--- src/rtl/jk_pkg.sv ---
// Shared definitions for the JK flip-flop bank driver.
// Holds the request mode encodings and the driver FSM state encoding.
package jk_pkg;

  typedef enum logic [1:0] {
    MODE_LOAD   = 2'b00,
    MODE_HOLD   = 2'b01,
    MODE_TOGGLE = 2'b10,
    MODE_CLEAR  = 2'b11
  } mode_e;

  typedef enum logic [2:0] {
    IDLE  = 3'd0,
    DRIVE = 3'd1,
    CHECK = 3'd2,
    DONE  = 3'd3,
    FAIL  = 3'd4
  } state_e;

endpackage

--- src/rtl/jk_excite.sv ---
// Minimal JK excitation for a bank of WIDTH JK flip-flops.
// Purely combinational.
// Ports:
//   mode   - requested operation (jk_pkg::mode_e encoding)
//   target - desired Q for load; ignored for other modes
//   q      - current bank Q
//   j, k   - per-bit J/K drive
//   rst    - clear request for the bank's reset pin
module jk_excite
  import jk_pkg::*;
#(
  parameter int WIDTH = 4
) (
  input  logic [1:0]       mode,
  input  logic [WIDTH-1:0] target,
  input  logic [WIDTH-1:0] q,
  output logic [WIDTH-1:0] j,
  output logic [WIDTH-1:0] k,
  output logic             rst
);

  always_comb begin
    // NOTE: every output gets a default before the case, so no path leaves
    // a signal unassigned and no latch is inferred.
    j   = '0;
    k   = '0;
    rst = 1'b0;
    case (mode)
      MODE_LOAD: begin
        // Only bits that differ get driven; equal bits stay at J=K=0.
        j = target & ~q;
        k = ~target & q;
      end
      MODE_TOGGLE: begin
        j = '1;
        k = '1;
      end
      MODE_CLEAR: rst = 1'b1;
      default: ;
    endcase
  end

endmodule

--- src/rtl/jk_bank_driver.sv ---
// Initiator for an external bank of WIDTH JK flip-flops sharing Clk.
// Turns a load/hold/toggle/clear request into one cycle of JK excitation,
// checks the bank readback one cycle later, and re-drives load/clear up to
// MAX_RETRY times on mismatch.
// Ports:
//   Clk, R            - clock, synchronous active-high reset
//   req_valid/ready   - request handshake; req_mode, req_data sampled on accept
//   jk_j, jk_k, jk_rst- registered drive into the bank
//   q_in              - bank Q readback
//   done, err, result - completion pulse, failure flag, Q at the final check
//   err_count         - saturating FAIL count (only with JK_ERR_COUNT_EN)
// Optional feature macro: JK_ERR_COUNT_EN.
module jk_bank_driver
  import jk_pkg::*;
#(
  parameter int WIDTH     = 4,
  parameter int MAX_RETRY = 2
) (
  input  logic             Clk,
  input  logic             R,
  input  logic             req_valid,
  output logic             req_ready,
  input  logic [1:0]       req_mode,
  input  logic [WIDTH-1:0] req_data,
  output logic [WIDTH-1:0] jk_j,
  output logic [WIDTH-1:0] jk_k,
  output logic             jk_rst,
  input  logic [WIDTH-1:0] q_in,
  output logic             done,
  output logic             err,
  output logic [WIDTH-1:0] result
`ifdef JK_ERR_COUNT_EN
  ,
  output logic [7:0]       err_count
`endif
);

  localparam logic [2:0] MAX_RETRY_C = 3'(MAX_RETRY);

  state_e           state_q, state_d;
  logic [1:0]       mode_q, mode_d;
  logic [WIDTH-1:0] expected_q, expected_d;
  logic [2:0]       retry_q, retry_d;
  logic [WIDTH-1:0] j_q, j_d, k_q, k_d;
  logic             rst_q, rst_d;
  logic             ready_q, ready_d;
  logic             done_q, done_d, err_q, err_d;
  logic [WIDTH-1:0] result_q, result_d;

  logic             idle_like;
  logic [1:0]       ex_mode;
  logic [WIDTH-1:0] ex_target, ex_j, ex_k;
  logic             ex_rst;

  // DONE/FAIL accept like IDLE, so a new request can start on the edge
  // that ends the completion cycle.
  assign idle_like = (state_q == IDLE) || (state_q == DONE) || (state_q == FAIL);

  // One excitation unit serves both the initial drive (fresh request) and
  // retries (captured mode against the captured expected value).
  assign ex_mode   = idle_like ? req_mode : mode_q;
  assign ex_target = idle_like ? req_data : expected_q;

  jk_excite #(.WIDTH(WIDTH)) u_excite (
    .mode   (ex_mode),
    .target (ex_target),
    .q      (q_in),
    .j      (ex_j),
    .k      (ex_k),
    .rst    (ex_rst)
  );

  always_comb begin
    state_d    = state_q;
    mode_d     = mode_q;
    expected_d = expected_q;
    retry_d    = retry_q;
    j_d        = '0;
    k_d        = '0;
    rst_d      = 1'b0;
    done_d     = 1'b0;
    err_d      = 1'b0;
    result_d   = result_q;
    case (state_q)
      IDLE, DONE, FAIL: begin
        state_d = IDLE;
        retry_d = '0;
        if (req_valid && ready_q) begin
          state_d = DRIVE;
          mode_d  = req_mode;
          case (req_mode)
            MODE_LOAD:   expected_d = req_data;
            MODE_HOLD:   expected_d = q_in;
            MODE_TOGGLE: expected_d = ~q_in;
            default:     expected_d = '0;
          endcase
          j_d   = ex_j;
          k_d   = ex_k;
          rst_d = ex_rst;
        end
      end
      DRIVE: state_d = CHECK;
      CHECK: begin
        if (q_in == expected_q) begin
          state_d  = DONE;
          done_d   = 1'b1;
          result_d = q_in;
        end else if ((retry_q != MAX_RETRY_C) &&
                     ((mode_q == MODE_LOAD) || (mode_q == MODE_CLEAR))) begin
          state_d = DRIVE;
          retry_d = retry_q + 3'd1;
          j_d     = ex_j;
          k_d     = ex_k;
          rst_d   = ex_rst;
        end else begin
          state_d  = FAIL;
          done_d   = 1'b1;
          err_d    = 1'b1;
          result_d = q_in;
        end
      end
      default: state_d = IDLE;
    endcase
    ready_d = (state_d == IDLE) || (state_d == DONE) || (state_d == FAIL);
  end

  // NOTE: state is updated with non-blocking assignments so every flop
  // samples the pre-edge values computed in always_comb.
  always_ff @(posedge Clk) begin
    if (R) begin
      state_q    <= IDLE;
      mode_q     <= MODE_LOAD;
      expected_q <= '0;
      retry_q    <= '0;
      j_q        <= '0;
      k_q        <= '0;
      rst_q      <= 1'b0;
      ready_q    <= 1'b1;
      done_q     <= 1'b0;
      err_q      <= 1'b0;
      result_q   <= '0;
    end else begin
      state_q    <= state_d;
      mode_q     <= mode_d;
      expected_q <= expected_d;
      retry_q    <= retry_d;
      j_q        <= j_d;
      k_q        <= k_d;
      rst_q      <= rst_d;
      ready_q    <= ready_d;
      done_q     <= done_d;
      err_q      <= err_d;
      result_q   <= result_d;
    end
  end

  assign req_ready = ready_q;
  assign jk_j      = j_q;
  assign jk_k      = k_q;
  assign jk_rst    = rst_q;
  assign done      = done_q;
  assign err       = err_q;
  assign result    = result_q;

`ifdef JK_ERR_COUNT_EN
  logic [7:0] err_count_q, err_count_d;

  always_comb begin
    err_count_d = err_count_q;
    if ((state_d == FAIL) && (state_q == CHECK) && (err_count_q != 8'hFF))
      err_count_d = err_count_q + 8'd1;
  end

  always_ff @(posedge Clk) begin
    if (R) err_count_q <= '0;
    else   err_count_q <= err_count_d;
  end

  assign err_count = err_count_q;
`endif

endmodule
--- config.mk ---
export PLATFORM = asap7
export DESIGN_NAME = jk_bank_driver
export DESIGN_NICKNAME = d
export VERILOG_FILES = /design/src/rtl/jk_pkg.sv /design/src/rtl/jk_excite.sv /design/src/rtl/jk_bank_driver.sv
export SDC_FILE = /design/constraint.sdc
export NUM_CORES = 1
export LEC_CHECK = 0
export BUFFER_PORTS_ARGS = -buffer_cell BUFx4_ASAP7_75t_R
export CAP_MARGIN = 10
export CORE_ASPECT_RATIO = 2
export CORE_MARGIN = 1
export CORE_UTILIZATION = 35
export CORNER = BC
export DETAILED_ROUTE_END_ITERATION = 7
export PLACE_DENSITY_LB_ADDON = 0.12
export SETUP_SLACK_MARGIN = 40.0
export SYNTH_ARGS = -nofsm -noshare
export SYNTH_HDL_FRONTEND = slang
export SYNTH_HIERARCHICAL = 1
export SYNTH_MINIMUM_KEEP_SIZE = 0
export SYNTH_SLANG_ARGS = --single-unit
--- constraint.sdc ---
# times in ps, capacitances in fF
create_clock -name Clk -period 342 [get_ports Clk]
set_clock_uncertainty 10 [all_clocks]
set_input_delay 17.1 -clock Clk [delete_from_list [all_inputs] [get_ports Clk]]
set_output_delay 17.1 -clock Clk [all_outputs]
set_load 1 [all_outputs]
==> results.json, run 1 <==
{
  "critPathCaptureType": "flop",
  "cts_setup_buffers": 0,
  "worstPathMaxFanout": 17,
  "grt_pass1_wl_microns": 885,
  "syn_area_sq_um": 25.9,
  "placed_cell_area_sq_um": 30.2,
  "synth_area_per_cell_sq_um": 0.126,
  "synth_area_leaders": "DFFHQNx1 32%, OA211x2 9.0%, INVx1 6.4%",
  "switchingPower_w": 0.000125,
  "cts_tree": "done",
  "maxCapViolCount": 0,
  "synth.yosys.seq_area_share": 0.316,
  "cts.reportedPaths.clkPinSlew_ps": 23,
  "reg2reg_to": "jk_k[0]$_SDFF_PP0_",
  "postSynth.asyncResetShare": 0,
  "routed_wl_microns": 556,
  "fill_cells": 391,
  "crit_path_start": "state_q[1]$_SDFF_PP0_",
  "crit_required_ps": 367,
  "fin_crit_ps": 262,
  "die_x_microns": 8.08,
  "gr-total-overflow": 0,
  "ys_types": 34,
  "fp.dieArea_sq_um": 114,
  "syn-instance-count": 206,
  "ys_warn_count": 33,
  "htree_levels": 1,
  "wl_per_cell_microns": 1.75,
  "cts_resized": 0,
  "synthFlopType": "DFFHQNx1",
  "crit_end": "jk_k[0]$_SDFF_PP0_",
  "drtAntennaViolNets": 0,
  "synth_area_leader_cell": "DFFHQNx1",
  "core_area_sq_um": 71.9,
  "reg2reg_from": "state_q[1]$_SDFF_PP0_",
  "stdcell_area_sq_um": 30.7,
  "gp_congestion": 0.493,
  "cts_sinks": 28,
  "p_int_w": 0.000241,
  "ys_ff_latch": 28,
  "synth_nets": 219,
  "cts_buffers": 3,
  "first_pass_iters": 2,
  "die_h_microns": 14.2,
  "cts_max_path_buffers": 2,
  "period_share": 0.765,
  "comb_power_share": 0.410,
  "hold_class": "in2reg",
  "status": "finished, final reports clean",
  "regArea_sq_um": 8.16,
  "grt_pass1_vias": 1861,
  "ir_worst_vdd_mv": 2.80,
  "grt_max_degree": 22,
  "r2r_slack_ps": 80,
  "finalSetupViolations": 0,
  "grtUsageTotal": 0.0631,
  "critical_path_class": "reg2reg",
  "tns_ps": 0,
  "antenna_cells": 0,
  "power.density_nw_per_um2": 11900,
  "synth_top_area_share": 0.316,
  "hpwlAfterDp_microns": 436,
  "p_seq_frac": 0.404,
  "fmax_mhz": 3820,
  "avgViaCountPerCell": 5.83,
  "power_frac_clock": 0.186,
  "r2r_cells": 9,
  "start_kind": "flop",
  "vias": 1848,
  "cts_root_buf": "BUFx4",
  "rsz0062_at_grt": "false",
  "drive_gt1_frac": 0.432,
  "final_nets": 243,
  "io_buffers": 28,
  "critPathArrivalTime_ps": 287,
  "areaGrowthSynthToFinish_pct": 18.8,
  "drc_errors": 0,
  "switching_share": 0.342,
  "initial_utilization": 0.360,
  "clkLatencyLatePin_ps": 43,
  "multi_input_area_sq_um": 14.6,
  "p_leak_nw": 18.7,
  "worst_pin_slew_ps": 104,
  "hold_viol": 0,
  "rows": 44,
  "hold_ws_ps": 2.24,
  "io_pins": 29,
  "cts_hold_buffers": 2,
  "slew_violations": 0,
  "maxSlewHeadroom": 0.675,
  "drt_iter0_drc": 32
}
-- routing by layer --
layer  up-vias  routed length [microns]  GRT usage
M7           -                        0          0
M6           0                        0          0
M5           0                       18     0.0241
M4          14                       17    0.00967
M3          62                      338      0.167
M2        1018                      181     0.0986
M1         754                        -          -
-- metrics by stage --
stage	power (W)	setup slack (ps)	instances	util
detailed placement	0.000304	79.1	311	0.420
CTS	0.000369	82.7	317	0.428
global placement	0.000304	80.9	311	0.420
global route	0.000378	74.0	317	0.428
finish	0.000366	80.4	317	0.428
floorplan	0.000286	92.3	206	-
-- critical path: stages (launching register included) --
cell and delay, ps:
DFFHQNx1 52, AND2x4 21, AO21x2 34, NAND2x1 28, AO21x1 41, INVx5 9, OA21x2 16, NOR2x2 6
AND3x1 17, OA21x2 16
-- worst min-delay path by stage --
stage	endpoint	startpoint	cells past startpoint
6_report	result[0]$_SDFFE_PP0P_	q_in[0]	4
4_1_cts	result[0]$_SDFFE_PP0P_	q_in[0]	4
3_3_place_gp	state_q[0]$_SDFF_PP0_	R	2
5_1_grt	result[0]$_SDFFE_PP0P_	q_in[0]	4
3_5_place_dp	state_q[0]$_SDFF_PP0_	R	2
2_1_floorplan	state_q[0]$_SDFF_PP0_	R	2
-- cell type report --
class	count	area share
Tap cell	88	0.0835
Timing Repair Buffer	32	0.103
Multi-Input combinational cell	125	0.474
Inverter	40	0.0593
Clock buffer	4	0.0138
Sequential cell	28	0.266
-- flip-flops by register name, summed over array words and instances, names as in the netlist, 2 cells and up --
register    count
state_q         3
expected_q      4
result          4
jk_k            4
retry_q         3
mode_q          2
jk_j            4
-- power by group through the flow --
stage	clock [W]	sequential [W]	combinational [W]
5_1_grt	0.0000721	0.000149	0.000157
3_5_place_dp	0	0.000153	0.000150
4_1_cts	0.0000698	0.000148	0.000151
2_1_floorplan	0	0.000152	0.000134
6_report	0.0000681	0.000148	0.000150
3_3_place_gp	0	0.000153	0.000151
-- cell usage in the layout, fill, tap and decap left out, drive strengths merged --
master / Yosys / layout
AND2: 6 / 6
AND3: 17 / 17
AND4: 5 / 5
AND5: 1 / 1
AO21: 8 / 8
AO31: 2 / 2
AOI21: 6 / 6
AOI211: 5 / 5
BUF: 13 / 36
DFFHQN: 28 / 28
INV: 40 / 40
NAND2: 3 / 3
NOR2: 10 / 10
NOR3: 2 / 2
OA21: 13 / 13
OA211: 20 / 20
OA31: 3 / 3
OAI21: 1 / 1
OR3: 6 / 6
OR4: 5 / 5
OR5: 3 / 3
XNOR2: 4 / 4
XOR2: 5 / 5
-- kinds of logic after synthesis --
| kind of cell | share of synthesized area |
|---|---|
| AO/OA/AOI/OAI | 0.278 |
| buffers and inverters | 0.121 |
| AND/OR/NAND/NOR | 0.229 |
| XOR/XNOR | 0.0558 |
| flip-flops | 0.316 |
-- synthesized netlist by cell type, types with 3 or more instances --
| cell | instances |
|---|---|
| INVx1 | 38 |
| DFFHQNx1 | 28 |
| OA211x2 | 20 |
| AND3x1 | 16 |
| OA21x2 | 13 |
| AO21x1 | 7 |
| AOI21x1 | 6 |
| NOR2x1 | 6 |
| OR3x1 | 6 |
| AND2x2 | 5 |
| AOI211x1 | 5 |
| OR4x1 | 5 |
| XOR2x2 | 5 |
| AND4x1 | 4 |
| BUFx2 | 4 |
| BUFx3 | 4 |
| NOR2x2 | 4 |
| XNOR2x2 | 4 |
| BUFx6f | 3 |
| NAND2x1 | 3 |
| OA31x2 | 3 |
| OR5x1 | 3 |
(Power assumes the default switching activity.)
==> run 2, diff against run 1 <==
- clock period: 342 -> 240 ps (I/O delays scaled with it)
==> run 2 against run 1 <==
Core utilization rose by 3.5 points. Sequential cell count did not move. Worst hold slack got worse by 1.2 ps. Critical path depth rose by 1. Sequential share of layout area fell by 2.0 points. Maximum frequency rose by 19%. Wire length rose by 1.3%. Total power rose by 52%. Count of clock-buffer cells in the layout fell by 1. Via count rose by 3.5%. Final area rose by 8.2%. Critical path type unchanged. Critical endpoint is now jk_k[2]$_SDFF_PP0_. Highest routed layer unchanged.
==> results.json, run 2 (synthesis results as in run 1) <==
{
  "wl_m3_microns": 344,
  "holdPathEnd": "result[2]$_SDFFE_PP0P_",
  "critPathArrivalTime_ps": 245,
  "multi_input_area_sq_um": 14.7,
  "finalSetupViolations": 0,
  "maxCapViolCount": 0,
  "wl_per_cell_microns": 1.66,
  "cts_root_buf": "BUFx4",
  "cts_tree": "done",
  "r2r_slack_ps": 21,
  "hold_viol": 0,
  "routed_wl_microns": 563,
  "hold_depth": 4,
  "layout_commonest_cell": "INVx1",
  "layout_common_cells": "38 x INVx1, 31 x BUFx4, 27 x DFFHQNx1",
  "worstHoldStart": "R",
  "stdcell_area_sq_um": 33.2,
  "crit_path_start": "state_q[1]$_SDFF_PP0_",
  "reg2reg_to": "jk_k[2]$_SDFF_PP0_",
  "cts_sinks": 28,
  "drive_gt1_frac": 0.504,
  "critical_path_class": "reg2reg",
  "gr-total-overflow": 0,
  "grt_max_degree": 22,
  "ir_worst_vdd_mv": 3.45,
  "rows": 44,
  "drtAntennaViolNets": 0,
  "wl_m4_microns": 20,
  "tns_ps": 0,
  "avgViaCountPerCell": 5.62,
  "fill_cells": 393,
  "final_nets": 266,
  "cts_max_path_buffers": 2,
  "fmax_mhz": 4570,
  "core_area_sq_um": 71.9,
  "hpwlAfterDp_microns": 435,
  "fp.dieArea_sq_um": 114,
  "placed_cell_area_sq_um": 31.0,
  "power.density_nw_per_um2": 16800,
  "drt_iter0_drc": 30,
  "io_buffers": 28,
  "grtUsageTotal": 0.0635,
  "fin_crit_ps": 219,
  "initial_utilization": 0.360,
  "antenna_cells": 0,
  "htree_levels": 1,
  "highest_layer": "M5",
  "p_leak_nw": 21.6,
  "areaGrowthSynthToFinish_pct": 28.5,
  "io_pins": 29,
  "regArea_sq_um": 8.18,
  "grt_pass1_wl_microns": 885,
  "clkLatencyLatePin_ps": 44,
  "r2r_cells": 10,
  "maxSlewHeadroom": 0.670,
  "gp_congestion": 0.497,
  "slew_violations": 0,
  "power_w": 0.000558,
  "worstPathMaxFanout": 4,
  "hold_class": "in2reg",
  "critPathCaptureType": "flop",
  "status": "finished, final reports clean",
  "die_h_microns": 14.2,
  "rsz0062_at_grt": "true",
  "cts_buffers": 3,
  "crit_required_ps": 266,
  "reg2reg_from": "state_q[1]$_SDFF_PP0_",
  "worst_pin_slew_ps": 106,
  "start_kind": "flop",
  "period_share": 0.913,
  "grt_pass1_vias": 1926,
  "drc_errors": 0,
  "cts.reportedPaths.clkPinSlew_ps": 24,
  "vias": 1912,
  "die_x_microns": 8.08,
  "first_pass_iters": 4,
  "wl_m2_microns": 180
}
[run 2: layout make-up]
type,count,area share
inverter,40,0.0548
timing repair buffer,55,0.169
multi-input combinational,125,0.441
clock inverter,1,0.00219
tap,88,0.0772
clock buffer,3,0.00921
sequential,28,0.246
[run 2: worst max path at each step]
stage	endpoint	slack, ps	depth (start not counted)
CTS	jk_k[0]$_SDFF_PP0_	22	9
floorplan	jk_j[1]$_SDFF_PP0_	5	11
detailed placement	jk_j[3]$_SDFF_PP0_	8	10
global placement	jk_j[3]$_SDFF_PP0_	8	10
global route	jk_k[2]$_SDFF_PP0_	15	10
finish	jk_k[2]$_SDFF_PP0_	21	10
[run 2: through the flow]
step | utilization | cells | worst slack, ps | hold slack, ps
after floorplan | - | 206 | 5.38 | 17.1
after global placement | 0.431 | 319 | 8.26 | 21.5
after detailed placement | 0.431 | 319 | 7.86 | 21.5
after CTS | 0.462 | 340 | 22.1 | 1.58
after global routing | 0.463 | 340 | 15.1 | 2.02
final | 0.463 | 340 | 21.0 | 1.08
[run 2: timing repair]
item / CTS / global route
gates cloned: 0 / 0
hold buffers: 6 / 0
gates resized for setup: 7 / 2
pin swaps: 4 / 2
endpoints found under the hold margin: 8 / 0
endpoints found under the setup margin: 15 / 18
setup buffers: 11 / 0
[run 2: power by group]
part           internal [W]  switching (W)
combinational      0.000136       0.000120
sequential         0.000200      0.0000103
clock             0.0000328      0.0000592
total              0.000369       0.000190
[run 2: metal layers]
metal	track usage	vias to the layer above
M1	-	800
M2	0.0980	1033
M3	0.168	62
M4	0.0115	17
M5	0.0237	0
M6	0	0
M7	0	-
[run 2: worst max-delay path, stage by stage (launching register included)]
cell and delay [ps]:
DFFHQNx2 50, AND2x4 16, AO21x2 18, BUFx6f 15, AND3x1 17, AO21x2 20, BUFx6f 16, AOI21x1 7
NOR2x1 7, AND3x1 17, OA21x2 16
==> run 3, diff against run 2 <==
- SETUP_SLACK_MARGIN: 40.0 -> 50.0
==> run 3 against run 2 <==
Worst hold slack better by 0.40 ps. Critical path depth unchanged. Global-route usage about the same. Register-to-register slack about the same. Sequential share of layout area down 0.075 points. Non-clock buffer count unchanged. Clock power down 0.8%. Setup slack worse by 0.56 ps. Sequential power about the same. Combinational power about the same. Final area up 0.31%. Via count down 1.5%.
==> results.json, run 3 (synthesis results as in run 1) <==
{
  "r2r_cells": 10,
  "critPathCaptureType": "flop",
  "vias": 1883,
  "fin_crit_ps": 220,
  "power.density_nw_per_um2": 16700,
  "crit_slowest_cell": "DFFHQNx2",
  "placed_cell_area_sq_um": 31.0,
  "stdcell_area_sq_um": 33.3,
  "multi_input_area_sq_um": 14.8,
  "worstHoldStart": "R",
  "cts_buffers": 3,
  "status": "finished, final reports clean",
  "avgViaCountPerCell": 5.54,
  "cts.reportedPaths.clkPinSlew_ps": 23,
  "fp.dieArea_sq_um": 114,
  "wl_per_cell_microns": 1.65,
  "cts_root_buf": "BUFx4",
  "cp_slowest_stage_delay_ps": 50,
  "hold_class": "in2reg",
  "hold_viol": 0,
  "initial_utilization": 0.360,
  "crit_buf_inv": 2,
  "final_nets": 266,
  "routed_wl_microns": 562,
  "fmax_mhz": 4550,
  "drc_errors": 0,
  "antenna_cells": 0,
  "maxCapViolCount": 0,
  "gr-total-overflow": 0,
  "reg2reg_to": "jk_k[2]$_SDFF_PP0_",
  "start_kind": "flop",
  "layout_common_cells": "38 x INVx1, 31 x BUFx4, 27 x DFFHQNx1",
  "io_buffers": 28,
  "grt_pass1_wl_microns": 888,
  "finalSetupViolations": 0,
  "worst_pin_slew_ps": 105,
  "drt_iter0_drc": 28,
  "p_leak_nw": 21.7,
  "drive_gt1_frac": 0.504,
  "ir_worst_vdd_mv": 3.41,
  "critPathTopFamily": "compound AO/OA/AOI/OAI gates",
  "critical_path_class": "reg2reg",
  "drtAntennaViolNets": 0,
  "die_x_microns": 8.08,
  "rsz0062_at_grt": "true",
  "clkLatencyLatePin_ps": 42,
  "cts_tree": "done",
  "hpwlAfterDp_microns": 435,
  "crit_required_ps": 266,
  "grt_pass1_vias": 1927,
  "slew_violations": 0,
  "regArea_sq_um": 8.18,
  "first_pass_iters": 2,
  "core_area_sq_um": 71.9,
  "reg2reg_from": "state_q[1]$_SDFF_PP0_",
  "r2r_slack_ps": 20,
  "cp.depth": 10,
  "hold_depth": 4,
  "tns_ps": 0,
  "cts_sinks": 28,
  "fill_cells": 391,
  "crit_chain": "AND2x4, AO21x2, BUFx6f, AND3x1, AO21x2, BUFx6f, AOI21x1, NOR2x1, AND3x1, OA21x2",
  "power_w": 0.000558,
  "rows": 44,
  "critPathArrivalTime_ps": 246,
  "cts_max_path_buffers": 2,
  "period_share": 0.915,
  "htree_levels": 1,
  "die_h_microns": 14.2,
  "io_pins": 29,
  "maxSlewHeadroom": 0.672,
  "grt_max_degree": 22,
  "areaGrowthSynthToFinish_pct": 28.9,
  "layout_commonest_cell": "INVx1",
  "worstPathMaxFanout": 4,
  "holdPathEnd": "state_q[0]$_SDFF_PP0_",
  "grtUsageTotal": 0.0637,
  "gp_congestion": 0.497
}
==> run 3: routing by layer <==
layer  vias to the layer above  global-route usage  routed length (microns)
M1                         800                   -                        -
M2                        1017              0.0990                      181
M3                          52               0.168                      344
M4                          14              0.0115                       19
M5                           0              0.0237                       16
M6                           0                   0                        0
M7                           -                   0                        0
==> run 3: cell type report <==
cell class	count	share of cell area
clock buffers	3	0.00918
inverters	40	0.0547
clock inverters	1	0.00219
multi-input cells	125	0.443
flip-flops and latches	28	0.245
well taps	88	0.0770
repair buffers	55	0.169
==> run 3: how the worst max path moves through the flow <==
stage                                      from  slack (ps)                 end
after floorplan           state_q[2]$_SDFF_PP0_           5  jk_j[1]$_SDFF_PP0_
after global placement    state_q[1]$_SDFF_PP0_           8  jk_j[3]$_SDFF_PP0_
after detailed placement  state_q[1]$_SDFF_PP0_           8  jk_j[3]$_SDFF_PP0_
after CTS                 state_q[1]$_SDFF_PP0_          22  jk_k[0]$_SDFF_PP0_
after global routing      state_q[1]$_SDFF_PP0_          15  jk_k[2]$_SDFF_PP0_
final                     state_q[1]$_SDFF_PP0_          20  jk_k[2]$_SDFF_PP0_
==> run 3: worst reg2reg max path, stage delays in order, from the launching register on <==
cell and delay, ps:
DFFHQNx2 50, AND2x4 16, AO21x2 18, BUFx6f 15, AND3x1 18, AO21x2 20, BUFx6f 16, AOI21x1 7
NOR2x1 8, AND3x1 17, OA21x2 16
==> run 3: report_power, final <==
| part | internal, W | leakage (nW) | switching (W) | total, W |
|---|---|---|---|---|
| clock network | 0.0000328 | 0.277 | 0.0000585 | 0.0000913 |
| registers | 0.000200 | 4.60 | 0.0000102 | 0.000210 |
| logic | 0.000136 | 16.8 | 0.000121 | 0.000257 |
==> run 3: repair_timing <==
item,4_1_cts,5_1_grt
resized for setup,10,0
pin swaps,4,1
hold endpoints to repair,8,0
endpoints found under the setup margin,22,15
setup buffers,11,0
hold buffers,6,0
==> run 3: per-stage QoR <==
stage          instances  hold WS, ps  utilization  setup slack, ps
2_1_floorplan        206         17.1            -             5.38
3_3_place_gp         319         21.5        0.431             8.26
3_5_place_dp         319         21.5        0.431             7.86
4_1_cts              340         1.58        0.464             22.2
5_1_grt              340         2.02        0.464             15.0
6_report             340         1.48        0.464             20.4
